### config.mk
export PLATFORM = ihp-sg13g2
export DESIGN_NAME = fetch_queue
export DESIGN_NICKNAME = d
export VERILOG_FILES = /design/src/rtl/fetch_queue_pkg.sv /design/src/rtl/fetch_queue_ptr.sv /design/src/rtl/fetch_queue.sv
export SDC_FILE = /design/constraint.sdc
export NUM_CORES = 1
export LEC_CHECK = 0
export ABC_CLOCK_PERIOD_IN_PS = 2200
export BUFFER_PORTS_ARGS = -buffer_cell sg13g2_buf_1
export CAP_MARGIN = 0
export CORE_MARGIN = 17
export CORE_UTILIZATION = 40
export DETAILED_ROUTE_END_ITERATION = 16
export PLACE_DENSITY = 0.7
export SLEW_MARGIN = 10
export SYNTH_ARGS = -nofsm -noshare
export SYNTH_HDL_FRONTEND = slang
export SYNTH_SLANG_ARGS = --single-unit
### constraint.sdc
create_clock -name clk -period 2.2 [get_ports clk]
set_input_delay 0.44 -clock clk [delete_from_list [all_inputs] [get_ports clk]]
set_output_delay 0.44 -clock clk [all_outputs]
set_load 0.01 [all_outputs]
### src/rtl/fetch_queue_pkg.sv
// Shared types and default sizing for the Fetch -> Decode prefetch queue.
// The {pc, inst} entry layout keeps the PC in the upper bits.
package fetch_queue_pkg;

  localparam int INST_W_DEF = 32;
  localparam int ADDR_W_DEF = 16;
  localparam int FQ_DEPTH   = 4;

  typedef logic [INST_W_DEF-1:0] inst_t;
  typedef logic [ADDR_W_DEF-1:0] addr_t;

  typedef struct packed {
    addr_t pc;
    inst_t ins;
  } fq_entry_t;

endpackage

### src/rtl/fetch_queue_ptr.sv
// Wrap-around queue pointer: increments modulo 2**W, with a synchronous clear that wins over increment.
module fq_ptr #(
  parameter int W = 2
) (
  input  logic         clk,
  input  logic         rst,
  input  logic         inc,
  input  logic         clr,
  output logic [W-1:0] ptr
);

  logic [W-1:0] ptr_q, ptr_d;

  // NOTE: every comb output gets a default first so no path can infer a latch.
  always_comb begin
    ptr_d = ptr_q;
    if (clr) begin
      ptr_d = '0;
    end else if (inc) begin
      ptr_d = ptr_q + W'(1);
    end
  end

  // NOTE: state flops use non-blocking assignment; reset is asynchronous and active-low.
  always_ff @(posedge clk or negedge rst) begin
    if (!rst) begin
      ptr_q <= '0;
    end else begin
      ptr_q <= ptr_d;
    end
  end

  assign ptr = ptr_q;

endmodule

### src/rtl/fetch_queue.sv
// Instruction prefetch queue between Fetch and Decode: {pc, inst} FIFO with flush on taken
// branch, sticky halt that blocks new entries, and optional zero-latency bypass when empty.
module fetch_queue
  import fetch_queue_pkg::*;
#(
  parameter int INST_W = INST_W_DEF,
  parameter int ADDR_W = ADDR_W_DEF,
  parameter int DEPTH  = FQ_DEPTH,
  parameter int BYPASS = 0
) (
  input  logic                       clk,
  input  logic                       rst,
  input  logic                       push_valid,
  output logic                       push_ready,
  input  logic [INST_W-1:0]          push_inst,
  input  logic [ADDR_W-1:0]          push_pc,
  output logic                       pop_valid,
  input  logic                       pop_ready,
  output logic [INST_W-1:0]          pop_inst,
  output logic [ADDR_W-1:0]          pop_pc,
  input  logic                       flush,
  input  logic                       halt,
  output logic [$clog2(DEPTH):0]     count,
  output logic                       halted
);

  localparam int PW = $clog2(DEPTH);
  localparam int CW = PW + 1;

  typedef struct packed {
    logic [ADDR_W-1:0] pc;
    logic [INST_W-1:0] ins;
  } entry_t;

  entry_t          mem_q [DEPTH];
  logic [PW-1:0]   rd_ptr, wr_ptr;
  logic [CW-1:0]   count_q, count_d;
  logic            halted_q, halted_d;
  logic            empty, full, byp_avail;
  logic            push_fire, pop_fire, pass_thru, wr_en, rd_en;
  entry_t          head;

  always_comb begin
    empty      = (count_q == '0);
    full       = (count_q == CW'(DEPTH));
    // rst gating keeps both handshakes low for the whole time reset is held.
    push_ready = rst && !full && !halted_q && !flush;
    byp_avail  = (BYPASS != 0) && empty && push_valid && push_ready;
    pop_valid  = rst && !flush && (!empty || byp_avail);

    push_fire  = push_valid && push_ready;
    pop_fire   = pop_valid && pop_ready;
    pass_thru  = byp_avail && pop_ready;
    wr_en      = push_fire && !pass_thru;
    rd_en      = pop_fire && !pass_thru;

    count_d    = flush ? '0 : count_q + CW'(wr_en) - CW'(rd_en);
    halted_d   = halted_q || halt;

    head = '0;
    if (!empty) begin
      head = mem_q[rd_ptr];
    end else if (byp_avail) begin
      head = '{pc: push_pc, ins: push_inst};
    end
  end

  assign pop_pc   = head.pc;
  assign pop_inst = head.ins;
  assign count    = count_q;
  assign halted   = halted_q;

  fq_ptr #(.W(PW)) u_wr_ptr (
    .clk (clk),
    .rst (rst),
    .inc (wr_en),
    .clr (flush),
    .ptr (wr_ptr)
  );

  fq_ptr #(.W(PW)) u_rd_ptr (
    .clk (clk),
    .rst (rst),
    .inc (rd_en),
    .clr (flush),
    .ptr (rd_ptr)
  );

  always_ff @(posedge clk or negedge rst) begin
    if (!rst) begin
      count_q  <= '0;
      halted_q <= 1'b0;
    end else begin
      count_q  <= count_d;
      halted_q <= halted_d;
    end
  end

  // NOTE: storage is deliberately not reset; count gates every read, so stale data is never visible.
  always_ff @(posedge clk) begin
    if (wr_en) begin
      mem_q[wr_ptr] <= '{pc: push_pc, ins: push_inst};
    end
  end

endmodule
==> impl_metrics.tcl, run 1 <==
set metrics [dict create \
    status "finished, violations left" \
    failing_checks "max-fanout violations" \
    die-width_um 237 \
    power.combinational.fraction_pct 1.7 \
    avgRoutedWirePerCell_um 28.7 \
    antenna_left 0 \
    drv_fanout 1 \
    metal4_wirelength_from_detailed_routing_um 49 \
    critPathLaunchType "register" \
    hold_violations 0 \
    rsz0062_at_grt "no" \
    leakage_component_of_the_power_uw 1.40 \
    clock_sink_count 200 \
    globalRouteOverflowTotal 0 \
    antennaDiodeCount 0 \
    max_freq_ghz 0.488 \
    first_iter_violations 190 \
    grt_pass1_wl_mm 41.7 \
    h_tree_depth_reported_by_cts 5 \
    synthesis.area_um2 16500 \
    place_congestion 0.504 \
    cp.required_ns 1.76 \
    drt_via_density 5.40 \
    yosys.cell_types.count 25 \
    grt_antenna_before_repair 0 \
    yosysWarnings 1 \
    max_cap_violations 0 \
    postCtsHoldBufs 0 \
    numPlacedInstances 890 \
    post-synth-top-area-fraction_pct 59.4 \
    grt_max_degree 17 \
    timing.max_slew.rel_slack_pct 87.4 \
    ioPinCount 108 \
    post_synthesis_cell_type_with_the_largest_combined_area "dfrbpq_1" \
    synth.top_cells.by_area "dfrbpq_1 (59%), mux2_1 (21%), mux4_1 (11%)" \
    nNetsFinal 995 \
    fin_crit_sh_pct 93.2 \
    placed_cell_area_um2 18700 \
    share_of_total_power_in_the_clock_network_pct 38.8 \
    drive_above_1_share_pct 7.18 \
    coreArea_um2 40600 \
    timing.setup.critical_path_class "register to output port" \
    worst-path-max-fanout 8 \
    postSynthRegisterBits 200 \
    worst_case_clock_skew_ns 0.00599 \
    tap-cell-count 0 \
    wl_metal2_mm 14.7 \
    drt-total-wl_mm 27.2 \
    cts-buffers-inserted 49 \
    grt_use_total_pct 6.51 \
    crit_path_end_kind "output port" \
    overall_power_of_the_completed_layout_uw 8370 \
    metal3WireLength_mm 12.5 \
    final-setup-viol-count 0 \
    cell_internal_pwr_uw 7200 \
    hold_path_class "input port to register" \
    resize_count_post_cts 0 \
    power.switching_uw 1170 \
    cellPowerDensity_nw_per_um2 415 \
    design_area_um2 20200 \
    worst_setup_hold_path_clk_slew_ns 0.03 \
    tritoncts "done" \
    floorplan.rows 53 \
    number_of_global_route_vias_before_repair 5915 \
    worstPathArrival_ns 1.61 \
    setup_tns_ns 0 \
    clockRootBuffer "buf_8" \
    period_needed_ns 2.05 \
    postSynthCellCount 576 \
    route.vias.total 5113 \
    yosysSeqAreaShare_pct 59.4 \
    clock_latency_ns 0.37 \
    post-cts-setup-buffer-count 0 \
    worst_pin_slew_ns 0.316 \
    die_area_um2 56200 \
    max-vdd-ir-drop_uv 7370 \
    place_hpwl_mm 20.9 \
    power.share.sequential_pct 59.5 \
    detailedRoute.firstPassIterationCount 4 \
    portBuffers 107 \
    drc_errors 0 \
    clockBufferDepth 3 \
    initial_utilization_pct 40.6 \
    post_layout_nonfiller_instances 947 \
    syn2layout_area_growth_pct 22.5 \
    die_height_um 237 \
    switching_share_pct 14.0 \
    syn-mean-instance-area_um2 28.6 \
    timing.final.max_slew_violations 0 \
]
-- cell families after synthesis --
family | share of synthesized area (%)
AO/OA/AOI/OAI | 0.220
XOR/XNOR | 0.352
buffers and inverters | 3.19
flip-flops | 59.4
multiplexers | 32.3
other | 0.0440
AND/OR/NAND/NOR | 4.41
-- worst max-delay path, stage by stage, from the launching register on --
cell	delay, ns
dfrbpq_1	0.38
buf_8	0.18
buf_2	0.21
mux4_1	0.29
nor2b_1	0.08
buf_1	0.09
-- metrics by stage --
step / setup slack [ns] / hold slack (ns) / util [%]
floorplan: 0.713 / 0.299 / -
global placement: 0.363 / 0.308 / 46.0
detailed placement: 0.310 / 0.309 / 46.0
CTS: 0.102 / 0.231 / 49.8
global route: 0.0267 / 0.223 / 49.8
finish: 0.150 / 0.252 / 49.8
-- per-layer routing --
| metal | part of all wire (%) | vias up | GRT usage [%] |
|---|---|---|---|
| Metal4 | 0.18 | 0 | 0.00775 |
| Metal1 | - | 2849 | - |
| Metal3 | 46 | 16 | 10.9 |
| Metal5 | 0 | - | 0 |
| Metal2 | 54 | 2248 | 15.5 |
-- registers in the layout (all words and copies together) (netlist names) --
name and count:
mem_q 192, count 3, u_rd_ptr.ptr 2, u_wr_ptr.ptr 2, halted 1
-- power by group through the flow --
stage	combinational (µW)	sequential (µW)	clock (µW)
6_report	146	4980	3250
5_1_grt	165	4980	3440
4_1_cts	142	4980	3290
3_5_place_dp	141	5030	0
3_3_place_gp	141	5030	0
2_1_floorplan	85.9	5020	0
-- cell usage after synthesis, drive strengths merged --
| cell | n |
|---|---|
| dfrbpq | 200 |
| buf | 44 |
| o21ai | 1 |
| nand4 | 5 |
| tiehi | 1 |
| and3 | 1 |
| xor2 | 1 |
| mux2 | 193 |
| and2 | 1 |
| xnor2 | 3 |
| nor2 | 8 |
| nor3 | 4 |
| nand3b | 3 |
| mux4 | 48 |
| nor2b | 48 |
| a21oi | 3 |
| inv | 5 |
| nand2b | 1 |
| or2 | 4 |
| nand2 | 2 |
-- worst paths after layout --
| path | from | end | slack, ns | depth (start not counted) |
|---|---|---|---|---|
| worst max-delay path | u_rd_ptr.ptr[0] | pop_pc[7] | 0.15 | 5 |
| worst min-delay path | halt | halted | 0.25 | 2 |
| worst max register to register | count[2] | mem_q[1][42] | 0.62 | 6 |
| worst min register to register | mem_q[2][12] | mem_q[2][12] | 0.31 | 1 |
| max in group asynchronous | rst | u_wr_ptr.ptr[0] | 1.61 | 2 |
| min in group asynchronous | rst | u_wr_ptr.ptr[1] | 0.56 | 2 |
-- layout make-up --
cell class              instances  area, µm²
multi-input cells             326       6150
clock buffers                  49       1500
tie cells                     192       1390
fillers                      2172      20400
inverters                       5       27.2
flip-flops and latches        200       9800
repair buffers                167       1280
clock inverters                 8       43.5
-- cell usage in the layout (no fill, tap or decap) --
cell and instances:
dfrbpq_1 200, mux2_1 193, tiehi 192, buf_1 152, mux4_1 48, nor2b_1 48, buf_8 34, buf_16 16
inv_1 13, buf_2 9, nor2_1 8, nand4_1 5, buf_4 5, or2_1 4, nand3b_1 3, a21oi_1 3
xnor2_1 3, nor3_1 2, nor3_2 2, nand2b_2 1, and2_1 1, nand2_2 1, and3_1 1, o21ai_1 1
nand2_1 1, xor2_1 1
Power figures use the tool's default switching activity.
==> run 2, diff against run 1 <==
--- a/config.mk
+++ b/config.mk
@@ -5,7 +5,7 @@
 export SDC_FILE = /design/constraint.sdc
 export NUM_CORES = 1
 export LEC_CHECK = 0
-export ABC_CLOCK_PERIOD_IN_PS = 2200
+export ABC_CLOCK_PERIOD_IN_PS = 2100
 export BUFFER_PORTS_ARGS = -buffer_cell sg13g2_buf_1
 export CAP_MARGIN = 0
 export CORE_MARGIN = 17
==> constraint.sdc (replaced) <==
create_clock -name clk -period 2.1 [get_ports clk]
set_input_delay 0.42 -clock clk [delete_from_list [all_inputs] [get_ports clk]]
set_output_delay 0.42 -clock clk [all_outputs]
set_load 0.01 [all_outputs]
==> run 2 against run 1 <==
- total power grew 5.1%
- the flow still finishes with violations (max-fanout violations)
- critical endpoint is now pop_pc[12]
- largest cell class unchanged
- cell count is 0.53% higher
- highest routed layer unchanged
- die area is the same
- sequential share of layout area decreased by 0.23 points
- utilization is 0.24 points higher
- combinational power increased by 4%
- sequential power rose by 4.8%
- register-to-register slack worse by 0.08 ns
==> impl_metrics.tcl, run 2 (same netlist as run 1, synthesis figures left out) <==
set metrics [dict create \
    power.share.sequential_pct 59.3 \
    drive_above_1_share_pct 7.67 \
    failing_checks "max-fanout violations" \
    hold_path.startpoint "halt" \
    leakage_component_of_the_power_uw 1.40 \
    clock_sink_count 200 \
    crit_path_top_delay_cell "dfrbpq_1" \
    initial_utilization_pct 40.6 \
    die_height_um 237 \
    resize_count_post_cts 0 \
    drv_fanout 1 \
    h_tree_depth_reported_by_cts 5 \
    route.vias.total 5190 \
    globalRouteOverflowTotal 0 \
    status "finished, violations left" \
    hold_violations 0 \
    avgRoutedWirePerCell_um 29.5 \
    setup_tns_ns 0 \
    nNetsFinal 1000 \
    tap-cell-count 0 \
    worst_pin_slew_ns 0.312 \
    mostFrequentLayoutCells "dfrbpq_1 (200), mux2_1 (193), tiehi (192)" \
    grt_antenna_before_repair 0 \
    worst_setup_hold_path_clk_slew_ns 0.03 \
    critical_path.max_stage_delay_ns 0.37 \
    cell_internal_pwr_uw 7540 \
    drt-total-wl_mm 28.1 \
    path_cells "buf_2 > mux4_1 > nor2b_1 > buf_1" \
    period_needed_ns 1.94 \
    mostFrequentLayoutCell "dfrbpq_1" \
    worstPathArrival_ns 1.52 \
    max_freq_ghz 0.516 \
    detailedRoute.firstPassIterationCount 4 \
    grt_max_degree 17 \
    hold_path_class "input port to register" \
    clock_latency_ns 0.37 \
    clockBufferDepth 3 \
    die-width_um 237 \
    worst-path-max-fanout 8 \
    finish.utilization_pct 50.0 \
    fin_crit_sh_pct 92.2 \
    worst_case_clock_skew_ns 0.00994 \
    number_of_global_route_vias_before_repair 5992 \
    largest_register_ff_count 192 \
    tritoncts "done" \
    antennaDiodeCount 0 \
    timing.final.max_slew_violations 0 \
    first_iter_violations 189 \
    grt_use_total_pct 6.72 \
    final-setup-viol-count 0 \
    cp.required_ns 1.68 \
    crit_path_end_kind "output port" \
    place_hpwl_mm 21.2 \
    clockRootBuffer "buf_8" \
    postCtsHoldBufs 0 \
    worst_slack_ns 0.163 \
    drt_via_density 5.45 \
    rsz0062_at_grt "no" \
    die_area_um2 56200 \
    syn2layout_area_growth_pct 23.1 \
    antenna_left 0 \
    coreArea_um2 40600 \
    timing.setup.critical_path_class "register to output port" \
    share_of_total_power_in_the_clock_network_pct 39.0 \
    critPathLaunchType "register" \
    ioPinCount 108 \
    largest-register "mem_q" \
    final.fill_count 2159 \
    max_cap_violations 0 \
    cts-buffers-inserted 49 \
    switching_share_pct 14.3 \
    max-vdd-ir-drop_uv 6850 \
    timing.rr.start "count[1]" \
    floorplan.rows 53 \
    post-cts-setup-buffer-count 0 \
    portBuffers 107 \
    power.combinational.fraction_pct 1.7 \
    cellPowerDensity_nw_per_um2 434 \
    grt_pass1_wl_mm 43.2 \
    place_congestion 0.502 \
    drc_errors 0 \
    overall_power_of_the_completed_layout_uw 8800 \
    cp-startpoint "u_rd_ptr.ptr[0]" \
    placement_stage_worst_setup_slack_ns 0.339 \
    timing.max_slew.rel_slack_pct 87.6 \
    power.switching_uw 1260 \
]
[run 2: path summary, 6_finish.rpt]
check,end,slack [ns],cells past startpoint
max,pop_pc[12],0.16,4
min,halted,0.24,2
max reg2reg,mem_q[3][27],0.54,7
min reg2reg,mem_q[1][12],0.32,1
max in group asynchronous,count[2],1.52,2
min in group asynchronous,halted,0.55,2
[run 2: per-layer routing]
| layer | up-vias | GRT usage [%] | wire (µm) |
|---|---|---|---|
| Metal4 | 0 | 0.0542 | 184 |
| Metal2 | 2294 | 16.2 | 15100 |
| Metal3 | 22 | 11.1 | 12800 |
| Metal1 | 2874 | - | - |
| Metal5 | - | 0 | 0 |
[run 2: worst max-delay path: cells and delay by family (launching register included)]
| kind | cells | cell delay [ns] |
|---|---|---|
| buffers and inverters | 2 | 0.39 |
| flip-flops | 1 | 0.37 |
| multiplexers | 1 | 0.30 |
| AND/OR/NAND/NOR | 1 | 0.09 |
[run 2: final cells by class]
type	count	area (µm²)	area share, %
timing repair buffer	172	1370	6.75
inverter	5	27.2	0.134
sequential	200	9800	48.3
tie	192	1390	6.87
multi-input combinational	326	6160	30.4
clock buffer	49	1500	7.41
clock inverter	8	43.5	0.215
[run 2: metrics by stage]
step	cell area [µm²]	hold WS [ns]	cells
final	20300	0.241	952
after global routing	20300	0.228	952
after CTS	20300	0.220	952
after detailed placement	18700	0.310	895
after global placement	18700	0.308	895
after floorplan	17900	0.299	767
[run 2: power by group through the flow]
stage	sequential, µW	combinational [µW]	clock, µW
floorplan	5260	89.9	0
detailed placement	5270	147	0
CTS	5220	148	3470
finish	5220	152	3430
global placement	5270	147	0
global route	5220	172	3620
==> run 3, diff against run 2 <==
--- a/config.mk
+++ b/config.mk
@@ -15,4 +15,5 @@
 export SLEW_MARGIN = 10
 export SYNTH_ARGS = -nofsm -noshare
 export SYNTH_HDL_FRONTEND = slang
+export SYNTH_HIERARCHICAL = 1
 export SYNTH_SLANG_ARGS = --single-unit
==> run 3 against run 2 <==
- the run still ends with max-fanout violations unresolved
- routed wire length down 2.5%
- area after synthesis increased by 1.8%
- clock skew grew 0.0056 ns
- flip-flop and latch count unchanged
- global-route usage shrank 0.17 points
- fmax up 2.3%
- count of clock-buffer cells in the layout unchanged
- sequential share of layout area grew 0.052 points
- critical endpoint is now pop_inst[8]
- non-clock buffer count up 2
- total power grew 0.86%
==> impl_metrics.tcl, run 3 <==
set metrics [dict create \
    post-synth-top-count-cell "dfrbpq_1" \
    metal3WireLength_mm 12.7 \
    worst-path-max-fanout 8 \
    drv_fanout 1 \
    post_synthesis_cell_type_with_the_largest_combined_area "dfrbpq_1" \
    timing.critical_path.buf_inv 3 \
    largest-register "mem_q" \
    max_freq_ghz 0.528 \
    globalRouteOverflowTotal 0 \
    clockBufferDepth 3 \
    route.vias.total 5192 \
    path_cells "buf_8 > buf_2 > mux4_1 > nor2b_1 > buf_1" \
    cp-startpoint "u_rd_ptr/ptr[0]" \
    setup_tns_ns 0 \
    grt_antenna_before_repair 0 \
    wl_metal2_mm 14.6 \
    yosysWarnings 5 \
    synthesis.area_um2 16800 \
    muxShareOfSynthArea_pct 31.9 \
    synth_comb_area_leader "multiplexers" \
    crit_path_end_kind "output port" \
    place_congestion 0.484 \
    nNetsFinal 1003 \
    die-width_um 239 \
    avgRoutedWirePerCell_um 28.6 \
    grt_use_total_pct 6.56 \
    post-synth-top-area-fraction_pct 58.4 \
    leakage_component_of_the_power_uw 1.42 \
    max_cap_violations 0 \
    worst_setup_hold_path_clk_slew_ns 0.03 \
    crit_path_top_delay_cell "mux4_1" \
    critical_path.max_stage_delay_ns 0.28 \
    fin_crit_sh_pct 90.1 \
    worstPathArrival_ns 1.47 \
    die_area_um2 57000 \
    number_of_global_route_vias_before_repair 6027 \
    timing.setup.critical_path_class "register to output port" \
    place_hpwl_mm 20.7 \
    portBuffers 107 \
    metal4_wirelength_from_detailed_routing_um 92 \
    hold_violations 0 \
    grt_max_degree 17 \
    worst_path_dominant_cell_family "buffers and inverters" \
    antenna_left 0 \
    tap-cell-count 0 \
    max-vdd-ir-drop_uv 7580 \
    hold-worst-slack_ns 0.203 \
    timing.max_slew.rel_slack_pct 87.6 \
    worst_pin_slew_ns 0.310 \
    synth_compound_gate_area_share_pct 0.238 \
    drive_above_1_share_pct 8.17 \
    syn-mean-instance-area_um2 29.1 \
    drc_errors 0 \
    clock_latency_ns 0.38 \
    timing.final.max_slew_violations 0 \
    synth_simple_gate_area_share_pct 4.55 \
    failing_checks "max-fanout violations" \
    grt_pass1_wl_mm 43.0 \
    final.fill_count 2226 \
    mostFrequentLayoutCell "dfrbpq_1" \
    initial_utilization_pct 41.0 \
    mostFrequentLayoutCells "dfrbpq_1 (199), mux2_1 (194), tiehi (192)" \
    cts-buffers-inserted 49 \
    clock_sink_count 200 \
    drt_via_density 5.44 \
    die_height_um 239 \
    syn2layout_area_growth_pct 20.8 \
    rsz0062_at_grt "no" \
    synth.top_cells.by_area "dfrbpq_1 (58%), mux2_1 (21%), mux4_1 (11%)" \
    clockRootBuffer "buf_8" \
    hold_path.startpoint "halt" \
    coreArea_um2 41000 \
    cellPowerDensity_nw_per_um2 438 \
    critPathLaunchType "register" \
    synth_xor_xnor_area_share_pct 0.259 \
    ioPinCount 108 \
    drt-total-wl_mm 27.3 \
    status "finished, violations left" \
    worst_case_clock_skew_ns 0.0156 \
    postSynthCellCount 576 \
    largest_register_ff_count 192 \
    h_tree_depth_reported_by_cts 5 \
    synth.cells.most_frequent "dfrbpq_1 (200), mux2_1 (194), nor2b_1 (50), mux4_1 (48), buf_1 (15)" \
    dominantRegCellSynth "dfrbpq_1" \
    area.sequential_um2 9800 \
    area_occupied_by_multi_input_gates_um2 6200 \
    period_needed_ns 1.89 \
    detailedRoute.firstPassIterationCount 4 \
    yosysSeqAreaShare_pct 58.4 \
    floorplan.rows 53 \
    first_iter_violations 168 \
    final-setup-viol-count 0 \
    timing.rr.start "count[0]" \
    cp.required_ns 1.68 \
    antennaDiodeCount 0 \
    postSynthRegisterBits 200 \
    yosys.cell_types.count 28 \
    tritoncts "done" \
    hold_path_class "input port to register" \
]
run 3: logic make-up after synthesis:
| kind of cell | count (synthesis) |
|---|---|
| buffers and inverters | 45 |
| xor gates and xnor gates | 3 |
| DFF | 200 |
| other | 1 |
| muxes | 242 |
| and+or+nand+nor | 81 |
| AOI/OAI and AO/OA | 4 |
run 3: worst paths after layout:
check                                  end  slack (ns)  cells after the start
min                                 halted        0.20                      2
min in group asynchronous           halted        0.53                      2
max in group asynchronous  u_wr_ptr/ptr[1]        1.54                      2
min reg2reg                   mem_q[0][44]        0.32                      1
max                            pop_inst[8]        0.21                      5
max reg2reg                    mem_q[1][4]        0.63                      7
run 3: power breakdown:
part / internal (µW) / switching, µW
combinational: 102 / 94.5
clock: 2270 / 1160
sequential: 5220 / 17.5
total: 7600 / 1270
run 3: cell type report:
type,count,share of cell area [%]
Sequential cell,200,48.3
Multi-Input combinational cell,330,30.6
Clock buffer,49,7.42
Tie cell,192,6.87
Timing Repair Buffer,174,6.56
Clock inverter,8,0.215
Inverter,2,0.0537
run 3: through the flow:
step                      worst slack (ns)  instance area (µm²)  util, %  instances  power [µW]
after floorplan                      0.589                18200        -        767        5410
after global placement               0.317                18700     45.7        898        5480
after detailed placement             0.292                18700     45.7        898        5480
after CTS                           0.0408                20300     49.5        955        8930
after global routing                0.0571                20300     49.5        955        9120
final                                0.207                20300     49.5        955        8880
run 3: layer usage:
metal / track usage, % / part of all wire (%) / vias to the layer above
Metal1: - / - / 2873
Metal2: 15.6 / 53 / 2301
Metal3: 11.1 / 46 / 18
Metal4: 0 / 0.34 / 0
Metal5: 0 / 0 / -
run 3: repair_timing:
| item | CTS | global route |
|---|---|---|
| hold buffers | 0 | 0 |
| gates resized for setup | 0 | 1 |
| setup endpoints to repair | 0 | 7 |
| setup buffers | 0 | 0 |
